### src/rtl/cobra_run_ctrl.sv
// Run/debug controller for the CYBERcobra core: free run, halt, single-step,
// PC breakpoint and a retired-instruction counter driving the core's execute enable.
module cobra_run_ctrl #(
  parameter int PC_W     = 32,
  parameter int CNT_W    = 32,
  parameter int AUTO_RUN = 0
) (
  input  logic             clk_i,
  input  logic             rst_i,
  input  logic             run_i,
  input  logic             halt_i,
  input  logic             step_i,
  input  logic             bp_en_i,
  input  logic [PC_W-1:0]  bp_addr_i,
  input  logic [PC_W-1:0]  pc_i,
  input  logic             cnt_clr_i,
  output logic             cpu_en_o,
  output logic             halted_o,
  output logic [1:0]       state_o,
  output logic             bp_hit_o,
  output logic [CNT_W-1:0] instr_cnt_o
);

  typedef enum logic [1:0] {
    IDLE = 2'b00,
    RUN  = 2'b01,
    STEP = 2'b10,
    BRK  = 2'b11
  } state_t;

  localparam state_t RESET_STATE = (AUTO_RUN != 0) ? RUN : IDLE;

  state_t           state;
  state_t           state_next;
  logic             skip;
  logic             skip_next;
  logic             bp_hit;
  logic             bp_hit_next;
  logic             cpu_en;
  logic             bp_match;
  logic [CNT_W-1:0] instr_cnt;

  assign bp_match = bp_en_i && (pc_i == bp_addr_i);

  always_ff @(posedge clk_i or negedge rst_i) begin
    if (!rst_i) begin
      state  <= RESET_STATE;
      skip   <= 1'b0;
      bp_hit <= 1'b0;
    end else begin
      state  <= state_next;
      skip   <= skip_next;
      bp_hit <= bp_hit_next;
    end
  end

  // Pulse priority is halt > step > run; skip lets a resumed run execute the
  // breakpoint instruction once before the breakpoint can fire again.
  always_comb begin
    state_next  = state;
    skip_next   = skip;
    bp_hit_next = 1'b0;
    cpu_en      = 1'b0;
    case (state)
      IDLE: begin
        if (!halt_i) begin
          if (step_i) begin
            state_next = STEP;
          end else if (run_i) begin
            state_next = RUN;
            skip_next  = 1'b0;
          end
        end
      end
      RUN: begin
        cpu_en    = !(bp_match && !skip);
        skip_next = 1'b0;
        if (halt_i) begin
          state_next = IDLE;
        end else if (bp_match && !skip) begin
          state_next  = BRK;
          bp_hit_next = 1'b1;
        end
      end
      STEP: begin
        cpu_en     = 1'b1;
        state_next = IDLE;
      end
      BRK: begin
        if (halt_i) begin
          state_next = IDLE;
        end else if (step_i) begin
          state_next = STEP;
        end else if (run_i) begin
          state_next = RUN;
          skip_next  = 1'b1;
        end
      end
      default: state_next = IDLE;
    endcase
  end

  always_ff @(posedge clk_i or negedge rst_i) begin
    if (!rst_i) begin
      instr_cnt <= '0;
    end else if (cnt_clr_i) begin
      instr_cnt <= '0;
    end else if (cpu_en) begin
      instr_cnt <= instr_cnt + CNT_W'(1);
    end
  end

  // Gating with reset removes the enable immediately, even from an AUTO_RUN reset state.
  assign cpu_en_o    = cpu_en && rst_i;
  assign halted_o    = (state == IDLE) || (state == BRK);
  assign state_o     = state;
  assign bp_hit_o    = bp_hit;
  assign instr_cnt_o = instr_cnt;

endmodule

### config.mk
export PLATFORM = ihp-sg13g2
export DESIGN_NAME = cobra_run_ctrl
export DESIGN_NICKNAME = d
export VERILOG_FILES = /design/src/rtl/cobra_run_ctrl.sv
export SDC_FILE = /design/constraint.sdc
export NUM_CORES = 1
export LEC_CHECK = 0
export BUFFER_PORTS_ARGS = -buffer_cell sg13g2_buf_4
export CAP_MARGIN = 40
export CORE_MARGIN = 20
export CORE_UTILIZATION = 30
export DETAILED_ROUTE_END_ITERATION = 10
export SETUP_SLACK_MARGIN = 0.15
export SYNTH_ARGS = -nofsm -noshare
export SYNTH_HDL_FRONTEND = slang
export SYNTH_SLANG_ARGS = --single-unit
export TNS_END_PERCENT = 1
### constraint.sdc
create_clock -name clk_i -period 1.65 [get_ports clk_i]
set_input_delay 0.165 -clock clk_i [delete_from_list [all_inputs] [get_ports clk_i]]
set_output_delay 0.165 -clock clk_i [all_outputs]
set_load 0.03 [all_outputs]
### ihp-sg13g2_excerpts/config.mk
# From ihp-sg13g2/config.mk (excerpt)
# A value set with ?= is a default, which the design's own settings replace.
export DONT_USE_CELLS += \
sg13g2_lgcp_1 \
sg13g2_sighold \
sg13g2_slgcp_1 \
sg13g2_dfrbp_2
export IO_PLACER_V ?= Metal2
export IO_PLACER_H ?= Metal3
export CORE_MARGIN ?= 17.5
export PLACE_DENSITY ?= 0.65
export MIN_ROUTING_LAYER    ?= Metal2
export MAX_ROUTING_LAYER    ?= Metal5
### ihp-sg13g2_excerpts/tech.lef
# From ihp-sg13g2/lef/sg13g2_tech.lef (excerpt)
LAYER Metal2
  TYPE ROUTING ;
  DIRECTION VERTICAL ;
  PITCH 0.48 ;
  WIDTH 0.20 ;
END Metal2
LAYER Metal3
  TYPE ROUTING ;
  DIRECTION HORIZONTAL ;
  PITCH 0.42 ;
  WIDTH 0.20 ;
END Metal3
LAYER Metal4
  TYPE ROUTING ;
  DIRECTION VERTICAL ;
  PITCH 0.48 ;
  WIDTH 0.20 ;
END Metal4
LAYER Metal5
  TYPE ROUTING ;
  DIRECTION HORIZONTAL ;
  PITCH 0.42 ;
  WIDTH 0.20 ;
END Metal5
# From ihp-sg13g2/lef/sg13g2_stdcell.lef (excerpt)
SITE CoreSite
  CLASS CORE ;
  SIZE 0.48 BY 3.78 ;
END CoreSite
### ihp-sg13g2_excerpts/setRC.tcl
# From ihp-sg13g2/setRC.tcl (excerpt)
# Resistance in kohm and capacitance in pF, per um of wire. Final timing uses extracted values instead.
set_layer_rc -layer Metal2 -resistance 2.53519E-03 -capacitance 1.69121E-04
set_layer_rc -layer Metal3 -resistance 1.54329E-03 -capacitance 1.82832E-04
set_layer_rc -layer Metal4 -resistance 6.31424E-04 -capacitance 1.66454E-04
set_layer_rc -layer Metal5 -resistance 6.84051E-04 -capacitance 8.57431E-05
set_wire_rc -signal -resistance 2.07259E-03 -capacitance 1.73072E-04
set_wire_rc -clock -resistance 2.48603E-03 -capacitance 1.44812E-04
### ihp-sg13g2_excerpts/cells.lib
/* Parts of the Liberty data used for synthesis and timing (excerpt, values as in the source). It
   holds, for a selection of cell families, the type with the most total area after synthesis of the
   first run. Some cells of the worst setup path after synthesis of the first run are included.
   Delay tables are given for some arcs of that path. Of an arc's conditions, only those that set
   its delay on the path are kept. Further tables are examples, with their first few index points
   only. Everything else is left out. */
/* ihp-sg13g2/lib/sg13g2_stdcell_typ_1p20V_25C.lib */
library (sg13g2_stdcell_typ_1p20V_25C) {
  delay_model : table_lookup;
  capacitive_load_unit (1,pf);
  leakage_power_unit : "1pW";
  time_unit : "1ns";
  voltage_unit : "1V";
  input_threshold_pct_fall : 50;
  input_threshold_pct_rise : 50;
  nom_temperature : 25;
  nom_voltage : 1.2;
  output_threshold_pct_fall : 50;
  output_threshold_pct_rise : 50;
  slew_lower_threshold_pct_fall : 20;
  slew_lower_threshold_pct_rise : 20;
  slew_upper_threshold_pct_fall : 80;
  slew_upper_threshold_pct_rise : 80;
  operating_conditions (sg13g2_stdcell_typ_1p20V_25C) {
    process : 1;
    temperature : 25;
    voltage : 1.2;
  }
  lu_table_template (TIMING_DELAY_7x7ds1) {
    variable_1 : input_net_transition;
    variable_2 : total_output_net_capacitance;
  }
  power_lut_template (passive_POWER_7x1ds1) {
    variable_1 : input_transition_time;
  }
  cell (sg13g2_dfrbpq_1) {
    area : 48.9888;
    cell_leakage_power : 510.516;
    pin (Q) {
      direction : "output";
      function : "IQ";
      max_capacitance : 0.3;
    }
    pin (CLK) {
      direction : "input";
      capacitance : 0.00276968;
      internal_power () {
        rise_power (passive_POWER_7x1ds1) {
          index_1 ("0.0186, 0.0966");
          values ( \
            "0.0110468, 0.0106605" \
          );
        }
      }
    }
    pin (D) {
      direction : "input";
      capacitance : 0.00141962;
    }
    pin (RESET_B) {
      direction : "input";
      capacitance : 0.00508666;
    }
    ff (IQ,IQN) {
      clear : "RESET_B'";
      clocked_on : "CLK";
      next_state : "D";
    }
  }
  cell (sg13g2_mux2_1) {
    area : 18.144;
    pin (X) {
      direction : "output";
      function : "(!S*A0)+(S*A1)";
      max_capacitance : 0.3;
      timing () {
        related_pin : "S";
        timing_sense : negative_unate;
        timing_type : combinational;
        when : "(A0 * !A1)";
        cell_fall (TIMING_DELAY_7x7ds1) {
          index_1 ("0.0186, 0.0966, 0.174, 0.3294, 0.6408, 1.263, 2.5074");
          index_2 ("0.001, 0.0234, 0.039, 0.0648, 0.108, 0.18, 0.3");
          values ( \
            "0.138607, 0.204684, 0.240811, 0.299048, 0.395457, 0.555442, 0.821987", \
            "0.171992, 0.237997, 0.274246, 0.332492, 0.428918, 0.58914, 0.855724", \
            "0.193266, 0.259153, 0.295551, 0.353757, 0.450214, 0.610351, 0.876965", \
            "0.223782, 0.289763, 0.326061, 0.384371, 0.480781, 0.640974, 0.90745", \
            "0.268417, 0.334422, 0.370815, 0.429111, 0.525507, 0.685743, 0.952196", \
            "0.330238, 0.396961, 0.433315, 0.491585, 0.588106, 0.748273, 1.01484", \
            "0.412935, 0.481315, 0.517845, 0.576458, 0.672935, 0.833431, 1.0999" \
          );
        }
      }
    }
    pin (A0) {
      direction : "input";
      capacitance : 0.00278055;
    }
    pin (A1) {
      direction : "input";
      capacitance : 0.00288461;
    }
    pin (S) {
      direction : "input";
      capacitance : 0.00505031;
    }
  }
  cell (sg13g2_nor2_1) {
    area : 7.2576;
    cell_leakage_power : 82.9235;
    pin (Y) {
      direction : "output";
      function : "!(A+B)";
      max_capacitance : 0.3;
    }
    pin (A) {
      direction : "input";
      capacitance : 0.00304068;
    }
    pin (B) {
      direction : "input";
      capacitance : 0.00291906;
    }
  }
  cell (sg13g2_nor4_2) {
    area : 21.7728;
    pin (Y) {
      direction : "output";
      function : "!(A+B+C+D)";
      max_capacitance : 0.6;
      timing () {
        related_pin : "A";
        timing_sense : negative_unate;
        timing_type : combinational;
        cell_rise (TIMING_DELAY_7x7ds1) {
          index_1 ("0.0186, 0.0966, 0.174, 0.3294, 0.6408, 1.263, 2.5074");
          index_2 ("0.001, 0.0468, 0.078, 0.1296, 0.216, 0.36, 0.6");
          values ( \
            "0.111204, 0.386114, 0.570494, 0.875226, 1.38517, 2.23498, 3.65122", \
            "0.13666, 0.41212, 0.597162, 0.9026, 1.41326, 2.26325, 3.67965", \
            "0.153314, 0.431654, 0.616906, 0.92241, 1.43355, 2.28362, 3.69974", \
            "0.175937, 0.465974, 0.651832, 0.95763, 1.47227, 2.31937, 3.73643", \
            "0.202236, 0.523651, 0.715443, 1.02435, 1.53574, 2.3867, 3.80406", \
            "0.226634, 0.61119, 0.819002, 1.14323, 1.66535, 2.51877, 3.93516", \
            "0.251214, 0.738489, 0.981652, 1.3404, 1.89618, 2.77534, 4.20275" \
          );
        }
      }
    }
    pin (A) {
      direction : "input";
      capacitance : 0.00575888;
    }
    pin (B) {
      direction : "input";
      capacitance : 0.00571716;
    }
    pin (C) {
      direction : "input";
      capacitance : 0.00567206;
    }
    pin (D) {
      direction : "input";
      capacitance : 0.00553397;
    }
  }
  cell (sg13g2_o21ai_1) {
    area : 9.072;
    cell_leakage_power : 126.64;
    pin (Y) {
      direction : "output";
      function : "!((A1+A2)*B1)";
      max_capacitance : 0.3;
    }
    pin (A1) {
      direction : "input";
      capacitance : 0.00337155;
    }
    pin (A2) {
      direction : "input";
      capacitance : 0.0033406;
    }
    pin (B1) {
      direction : "input";
      capacitance : 0.00320963;
    }
  }
  cell (sg13g2_or2_1) {
    area : 9.072;
    pin (X) {
      direction : "output";
      function : "(A+B)";
      max_capacitance : 0.3;
      timing () {
        related_pin : "B";
        timing_sense : positive_unate;
        timing_type : combinational;
        cell_fall (TIMING_DELAY_7x7ds1) {
          index_1 ("0.0186, 0.0966, 0.174, 0.3294, 0.6408, 1.263, 2.5074");
          index_2 ("0.001, 0.0234, 0.039, 0.0648, 0.108, 0.18, 0.3");
          values ( \
            "0.0860163, 0.150795, 0.186651, 0.244755, 0.340859, 0.500857, 0.767174", \
            "0.117977, 0.183621, 0.219802, 0.277703, 0.373874, 0.533891, 0.800031", \
            "0.140645, 0.207804, 0.244218, 0.302437, 0.398807, 0.558768, 0.825166", \
            "0.173712, 0.24389, 0.280525, 0.338969, 0.435678, 0.595908, 0.862273", \
            "0.219241, 0.296161, 0.333912, 0.39195, 0.488291, 0.648049, 0.914875", \
            "0.278542, 0.368128, 0.406942, 0.465618, 0.561354, 0.720658, 0.987016", \
            "0.355177, 0.464747, 0.507278, 0.568846, 0.667107, 0.827075, 1.09223" \
          );
        }
      }
    }
    pin (A) {
      direction : "input";
      capacitance : 0.00246875;
    }
    pin (B) {
      direction : "input";
      capacitance : 0.00229712;
    }
  }
  cell (sg13g2_xnor2_1) {
    area : 14.5152;
    cell_leakage_power : 194.767;
    pin (Y) {
      direction : "output";
      function : "!(A^B)";
      max_capacitance : 0.3;
    }
    pin (A) {
      direction : "input";
      capacitance : 0.00562179;
    }
    pin (B) {
      direction : "input";
      capacitance : 0.00508831;
    }
  }
}
* Cells and area after synthesis of the first run, for the excerpt's cell types *
cells by type
  cell                           count  total area (µm²)
  dfrbpq_1                       36     1,763.6
  xnor2_1                        26     377.4
  nor2_1                         25     181.4
  o21ai_1                        16     145.2
  mux2_1                         5      90.7
  nor4_2                         2      43.5
  or2_1                          1      9.1
  types not in the excerpt (26)  166    1,741.8
  total                          277    4,352.7

* Worst setup path after synthesis of the first run, arc by arc *
OpenSTA, ideal clock, no wires.

start of the path
  kind = reg2reg
  clock arrival at the launching flip-flop = 0.0000 ns

arc by arc
  cell      arc     edges       input slew (ns)  fanout  output load (pF)  arc delay (ns)
  dfrbpq_1  CLK->Q  rise->rise  0.0000           5       0.0438            0.2692
  and4_2    B->X    rise->rise  0.1849           4       0.0123            0.2409
  nand4_1   C->Y    rise->fall  0.0636           6       0.0237            0.2765
  nor4_2    A->Y    fall->rise  0.2976           1       0.0031            0.1846
  nand4_1   D->Y    rise->fall  0.1041           1       0.0022            0.1206
  or2_1     B->X    fall->fall  0.0887           1       0.0084            0.1365
  buf_8     A->X    fall->fall  0.0447           10      0.0417            0.0899
  nor3_1    C->Y    fall->rise  0.0318           1       0.0051            0.0961
  mux2_1    S->X    rise->fall  0.1054           1       0.0014            0.1757

end of the path
  arrival = 1.5899 ns
  required time = 1.5281 ns
  slack = -0.0618 ns

==> results.ini, run 1 <==
[outcome]
outcome = finished clean

[clocking]
cts_hold_buf = 0
cts_tree = built
cts_sinks = 36
cts_made_buffers = 9
clk_pin_slew_worst_paths_ns = 0.04
cts_buffer_depth = 2
clk_latency_ns = 0.23
htreeDepth = 3
clock-root-buffer = buf_4

[timing]
max_slew_margin = 0.903
fin_skew_ns = 0.00798
setup_viol = 0
setup_tns_ns = 0
drv_fanout = 0
min_period_ns = 1.44
drv_slew = 0
worstMarginPinSlew_ns = 0.242
min_period_over_period = 0.876
hold_ws_ns = 0.0708
fmax_mhz = 692
postLayoutSetupSlackWorst_ns = 0.205
hold_violations = 0
rsz0062_at_grt = yes

[yosys]
synthCells = 277
seq_area_frac_synth = 0.405
synth_compound_area_frac = 0.0617
netlist_area_sq_um = 4350
synth-simple-area-share = 0.318
ys_top_cells_by_area = dfrbpq_1 41%, xnor2_1 8.7%, xor2_1 6.3%, nor2_1 4.2%, nor2b_1 4.2%
synth-seq-cells = 36
synth_fp_nets = 348
synth_comb_area_leader = simple AND/OR/NAND/NOR gates
synth_warnings = 1
synth_mux_area_frac = 0.0208
synth_top_area_share = 0.405
synthXorXnorAreaFrac = 0.150
syn_area_per_cell_sq_um = 15.7
ys_types = 33
synth_largest_area_cell = dfrbpq_1

[worst_setup_path]
crit_type = reg -> reg
critPathArrivalTime_ns = 1.55
r2r_cells = 7
r2r_end = instr_cnt_o[20]$_DFFE_PN0P_
worstPathRequired_ns = 1.76
r2r_start = instr_cnt_o[7]$_DFFE_PN0P_
crit_end = instr_cnt_o[20]$_DFFE_PN0P_
crit_path_start_kind = flop
crit_path_top_delay_cell = nor4_2
slowest_delay_ns = 0.23
crit_top_cell = nand4_1
startpoint = instr_cnt_o[7]$_DFFE_PN0P_
reg2reg_slack_ns = 0.21
crit_chain = and4_2, nand4_1, buf_2, nor4_2, nand4_1, or3_1, a21oi_1
crit_family = simple AND/OR/NAND/NOR gates
cp.depth = 7
cp-end-kind = flop
path_max_fanout = 5
path_buf_inv = 1

[place]
port_buffers = 107
dpl.hpwl_microns = 9380
dpl_cell_area_sq_um = 5970
gp_congestion = 0.627
dp_slack_ns = 0.0580

[drt]
viasPerCell = 5.47
wl_per_cell_microns = 26.1
routed_wl_microns = 11200
drtIter0Drc = 111
drc = 0
vias = 2343
dr.pass1.iters = 4
detail-route-antenna-nets = 0

[global_routing]
grt_max_degree = 9
grt-ovfl-total = 0
antenna_found_initial = 0
track_usage = 0.0591
grt_pass1_wl_microns = 16900
grt_pass1_vias = 2439

[die]
die_w_microns = 160
start_util = 0.310
taps = 0
die_area_sq_um = 25700
io_pins = 108
fp-row-count = 31
core_area_sq_um = 14100
die_h_microns = 160

[job]
maxCapViolCount = 0

[finish]
most-common-layout-cells = 118 x buf_4, 36 x buf_1, 31 x dfrbpq_1, 26 x xnor2_1, 25 x nor2_1
diodes = 0
fin_area_sq_um = 6310
drive_gt1_frac = 0.325
area_growth_pct = 44.9
nFillCells = 864
nets = 494
utilization = 0.449
final_common_cell = buf_4
multiInputGateArea_sq_um = 2430
seq_area_sq_um = 1770

[min_path]
hp-class = in -> reg
holdPathStages = 2

[power]
power.leakage_uw = 0.524
p_per_area_nw_per_um2 = 309
vdd_ir_drop_max_mv = 5.55

metal layers:
layer | up-vias | track usage | wire length, microns
Metal4 | 0 | 0 | 122
Metal5 | - | 0 | 0
Metal1 | 1297 | - | -
Metal3 | 32 | 0.114 | 6020
Metal2 | 1014 | 0.123 | 5040
cells in the mapped netlist:
| cell type | n |
|---|---|
| xnor2_1 | 26 |
| nand2b_1 | 6 |
| o21ai_1 | 16 |
| nand2_1 | 16 |
| or3_2 | 1 |
| or4_1 | 5 |
| nor2b_1 | 20 |
| nand3_1 | 10 |
| nor3_2 | 1 |
| and3_1 | 1 |
| dfrbpq_1 | 36 |
| or4_2 | 2 |
| a22oi_1 | 1 |
| inv_1 | 12 |
| a21oi_1 | 11 |
| or3_1 | 5 |
| nor2_1 | 25 |
| nand3b_1 | 1 |
| xor2_1 | 19 |
| or2_1 | 1 |
| a21o_1 | 1 |
| nor3_1 | 10 |
| mux2_1 | 5 |
| buf_1 | 7 |
| and4_1 | 5 |
| and2_1 | 2 |
| nor4_1 | 14 |
| nor4_2 | 2 |
| nand4_1 | 12 |
| buf_2 | 1 |
| buf_16 | 1 |
| buf_8 | 1 |
| and4_2 | 1 |
timing repair:
item                       CTS  global route
hold endpoints to repair     0             0
setup endpoints to repair   12            21
setup buffers                7             7
pin swaps                    9             9
gates resized for setup      7             4
registers in the layout, indices dropped and copies added (netlist names):
register	count
bp_hit_o	1
instr_cnt_o	32
skip	1
state_o	2
worst register-to-register path, stage by stage, from the launching register on:
cell and delay [ns]:
dfrbpq_2 0.19, and4_2 0.19, nand4_1 0.18, buf_2 0.13, nor4_2 0.23, nand4_1 0.16
or3_1 0.16, a21oi_1 0.07
stage by stage:
step / power (uW) / cells
final: 1950 / 428
after global placement: 1500 / 398
after global routing: 2030 / 428
after floorplan: 1340 / 277
after detailed placement: 1510 / 398
after CTS: 1960 / 421
worst min-delay path by stage:
stage	start	to
after global routing	halt_i	state_o[0]$_DFFE_PN0P_
after global placement	halt_i	state_o[0]$_DFFE_PN0P_
after floorplan	halt_i	state_o[0]$_DFFE_PN0P_
after CTS	halt_i	state_o[0]$_DFFE_PN0P_
final	halt_i	state_o[0]$_DFFE_PN0P_
after detailed placement	halt_i	state_o[0]$_DFFE_PN0P_
logic make-up after synthesis:
kind of cell | after synthesis
simple gates | 140
xor+xnor | 45
flops | 36
compound gates | 29
buf+inv | 22
mux | 5
report_power, final:
part | switching (uW) | internal, uW
logic | 130 | 165
clock network | 217 | 227
registers | 11.6 | 1200
total | 358 | 1590
cell type report:
cell class | instances | area share
clock buffer | 12 | 0.0242
sequential | 36 | 0.281
inverter | 12 | 0.0104
multi-input combinational | 219 | 0.386
timing repair buffer | 145 | 0.295
clock inverter | 4 | 0.00345
(Power assumes the default switching activity.)
==> run 2: changes to the inputs <==
- CORE_UTILIZATION: 30 -> 46
- PLACE_DENSITY: not set -> 0.79
- TNS_END_PERCENT: 1 -> not set
==> run 2 against run 1 <==
  * Die area fell by 27%
  * Largest power group unchanged
  * Cell count grew 0.93%
  * Clock power decreased by 2%
  * Combinational power fell by 4%
==> results.ini, run 2 (same netlist as run 1, synthesis figures left out) <==
[outcome]
outcome = finished clean

[clocking]
clock-root-buffer = buf_4
cts_made_buffers = 9
htreeDepth = 3
clk_pin_slew_worst_paths_ns = 0.04
cts_tree = built
cts_sinks = 36
clk_latency_ns = 0.22
cts_buffer_depth = 2

[place]
dp_slack_ns = 0.0815
dpl.hpwl_microns = 9260
gp_congestion = 0.606
port_buffers = 107

[worst_setup_path]
cp-end-kind = flop
r2r_start = instr_cnt_o[7]$_DFFE_PN0P_
r2r_cells = 8
slowest_delay_ns = 0.20
crit_end = instr_cnt_o[17]$_DFFE_PN0P_
crit_chain = and4_2, nand4_1, buf_2, nor4_2, buf_2, a22oi_1, nor3_1, a21o_1
crit_path_top_delay_cell = dfrbpq_2
startpoint = instr_cnt_o[7]$_DFFE_PN0P_
path_max_fanout = 4
critPathArrivalTime_ns = 1.59
worstPathRequired_ns = 1.76
crit_top_cell = buf_2
reg2reg_slack_ns = 0.16
crit_type = reg -> reg
r2r_end = instr_cnt_o[17]$_DFFE_PN0P_
crit_path_start_kind = flop

[finish]
multiInputGateArea_sq_um = 2440
area_growth_pct = 45.9
nets = 498
final_common_cell = buf_4
drive_gt1_frac = 0.324
nFillCells = 449
most-common-layout-cells = 116 x buf_4, 39 x buf_1, 32 x dfrbpq_1, 26 x xnor2_1, 25 x nor2_1
seq_area_sq_um = 1770
largest_register_ffs = 32
diodes = 0

[timing]
fin_skew_ns = 0.00512
hold_ws_ns = 0.0762
hold_violations = 0
drv_fanout = 0
drv_slew = 0
setup_viol = 0
min_period_ns = 1.49
postLayoutSetupSlackWorst_ns = 0.162
worstMarginPinSlew_ns = 0.229
setup_tns_ns = 0
max_slew_margin = 0.909
fmax_mhz = 672
min_period_over_period = 0.902
rsz0062_at_grt = yes

[power]
p_per_area_nw_per_um2 = 304
p_sw_frac = 0.179
seqPwrFrac = 0.628
power.leakage_uw = 0.223
p_int_uw = 1580
total_power_uw = 1930
vdd_ir_drop_max_mv = 2.45
p_sw_uw = 344
combPwrFrac = 0.147
clkPwrFrac = 0.226

[drt]
drtIter0Drc = 137
drc = 0
routed_wl_microns = 11300
viasPerCell = 5.76
wl_per_cell_microns = 26.1
vias = 2490
wl_metal2_microns = 6370
wl_metal3_microns = 4660
detail-route-antenna-nets = 0
dr.pass1.iters = 4
wl_metal4_microns = 261

[global_routing]
grt_max_degree = 9
grt_pass1_vias = 2493
grt_pass1_wl_microns = 16800
track_usage = 0.0798
antenna_found_initial = 0
grt-ovfl-total = 0

[die]
die_w_microns = 137
die_h_microns = 137
die_area_sq_um = 18800
io_pins = 108
taps = 0
core_area_sq_um = 9160
fp-row-count = 25
start_util = 0.475

[min_path]
hp-class = in -> reg

[job]
maxCapViolCount = 0

==> run 2: worst min path at each step <==
| stage | startpoint | endpoint | slack (ns) | cells after the start |
|---|---|---|---|---|
| 6_report | halt_i | state_o[0]$_DFFE_PN0P_ | 0.08 | 2 |
| 5_1_grt | halt_i | state_o[0]$_DFFE_PN0P_ | 0.05 | 2 |
| 4_1_cts | halt_i | state_o[0]$_DFFE_PN0P_ | 0.07 | 2 |
| 3_5_place_dp | halt_i | state_o[0]$_DFFE_PN0P_ | 0.30 | 2 |
| 3_3_place_gp | halt_i | state_o[0]$_DFFE_PN0P_ | 0.30 | 2 |
| 2_1_floorplan | halt_i | state_o[0]$_DFFE_PN0P_ | 0.22 | 1 |
==> run 2: metal layers <==
layer | part of all wire | vias to the layer above | GRT usage
Metal5 | 0 | - | 0
Metal4 | 0.023 | 0 | 0
Metal3 | 0.41 | 56 | 0.117
Metal2 | 0.56 | 1128 | 0.214
Metal1 | - | 1306 | -
==> run 2: repair_timing <==
action	in CTS	in global routing
gates resized for setup	5	9
setup endpoints to repair	12	18
setup buffers	3	16
pin swaps	4	7
hold buffers	0	0
==> run 2: area by class of cell <==
type | count | share of cell area
clock buffers | 12 | 0.0240
flip-flops and latches | 36 | 0.279
clock inverters | 4 | 0.00343
repair buffers | 149 | 0.299
multi-input cells | 219 | 0.384
inverters | 12 | 0.0103
==> run 2: worst max-delay path, delay by kind of cell (launching register included) <==
family / cells / cell delay, ns
simple gates: 4 / 0.70
compound gates: 2 / 0.19
buf+inv: 2 / 0.27
flops: 1 / 0.20
==> run 2: power by group through the flow <==
stage | clock network, uW | registers (uW) | logic, uW
2_1_floorplan | 0 | 1230 | 109
3_3_place_gp | 0 | 1220 | 274
3_5_place_dp | 0 | 1220 | 281
4_1_cts | 443 | 1210 | 283
5_1_grt | 476 | 1210 | 305
6_report | 435 | 1210 | 283
==> run 2: stage by stage <==
stage	std cells	instance area [sq um]	utilization
final	432	6350	0.693
after global routing	432	6350	0.693
after CTS	416	6180	0.674
after detailed placement	397	5960	0.650
after global placement	397	5960	0.650
after floorplan	277	4370	-
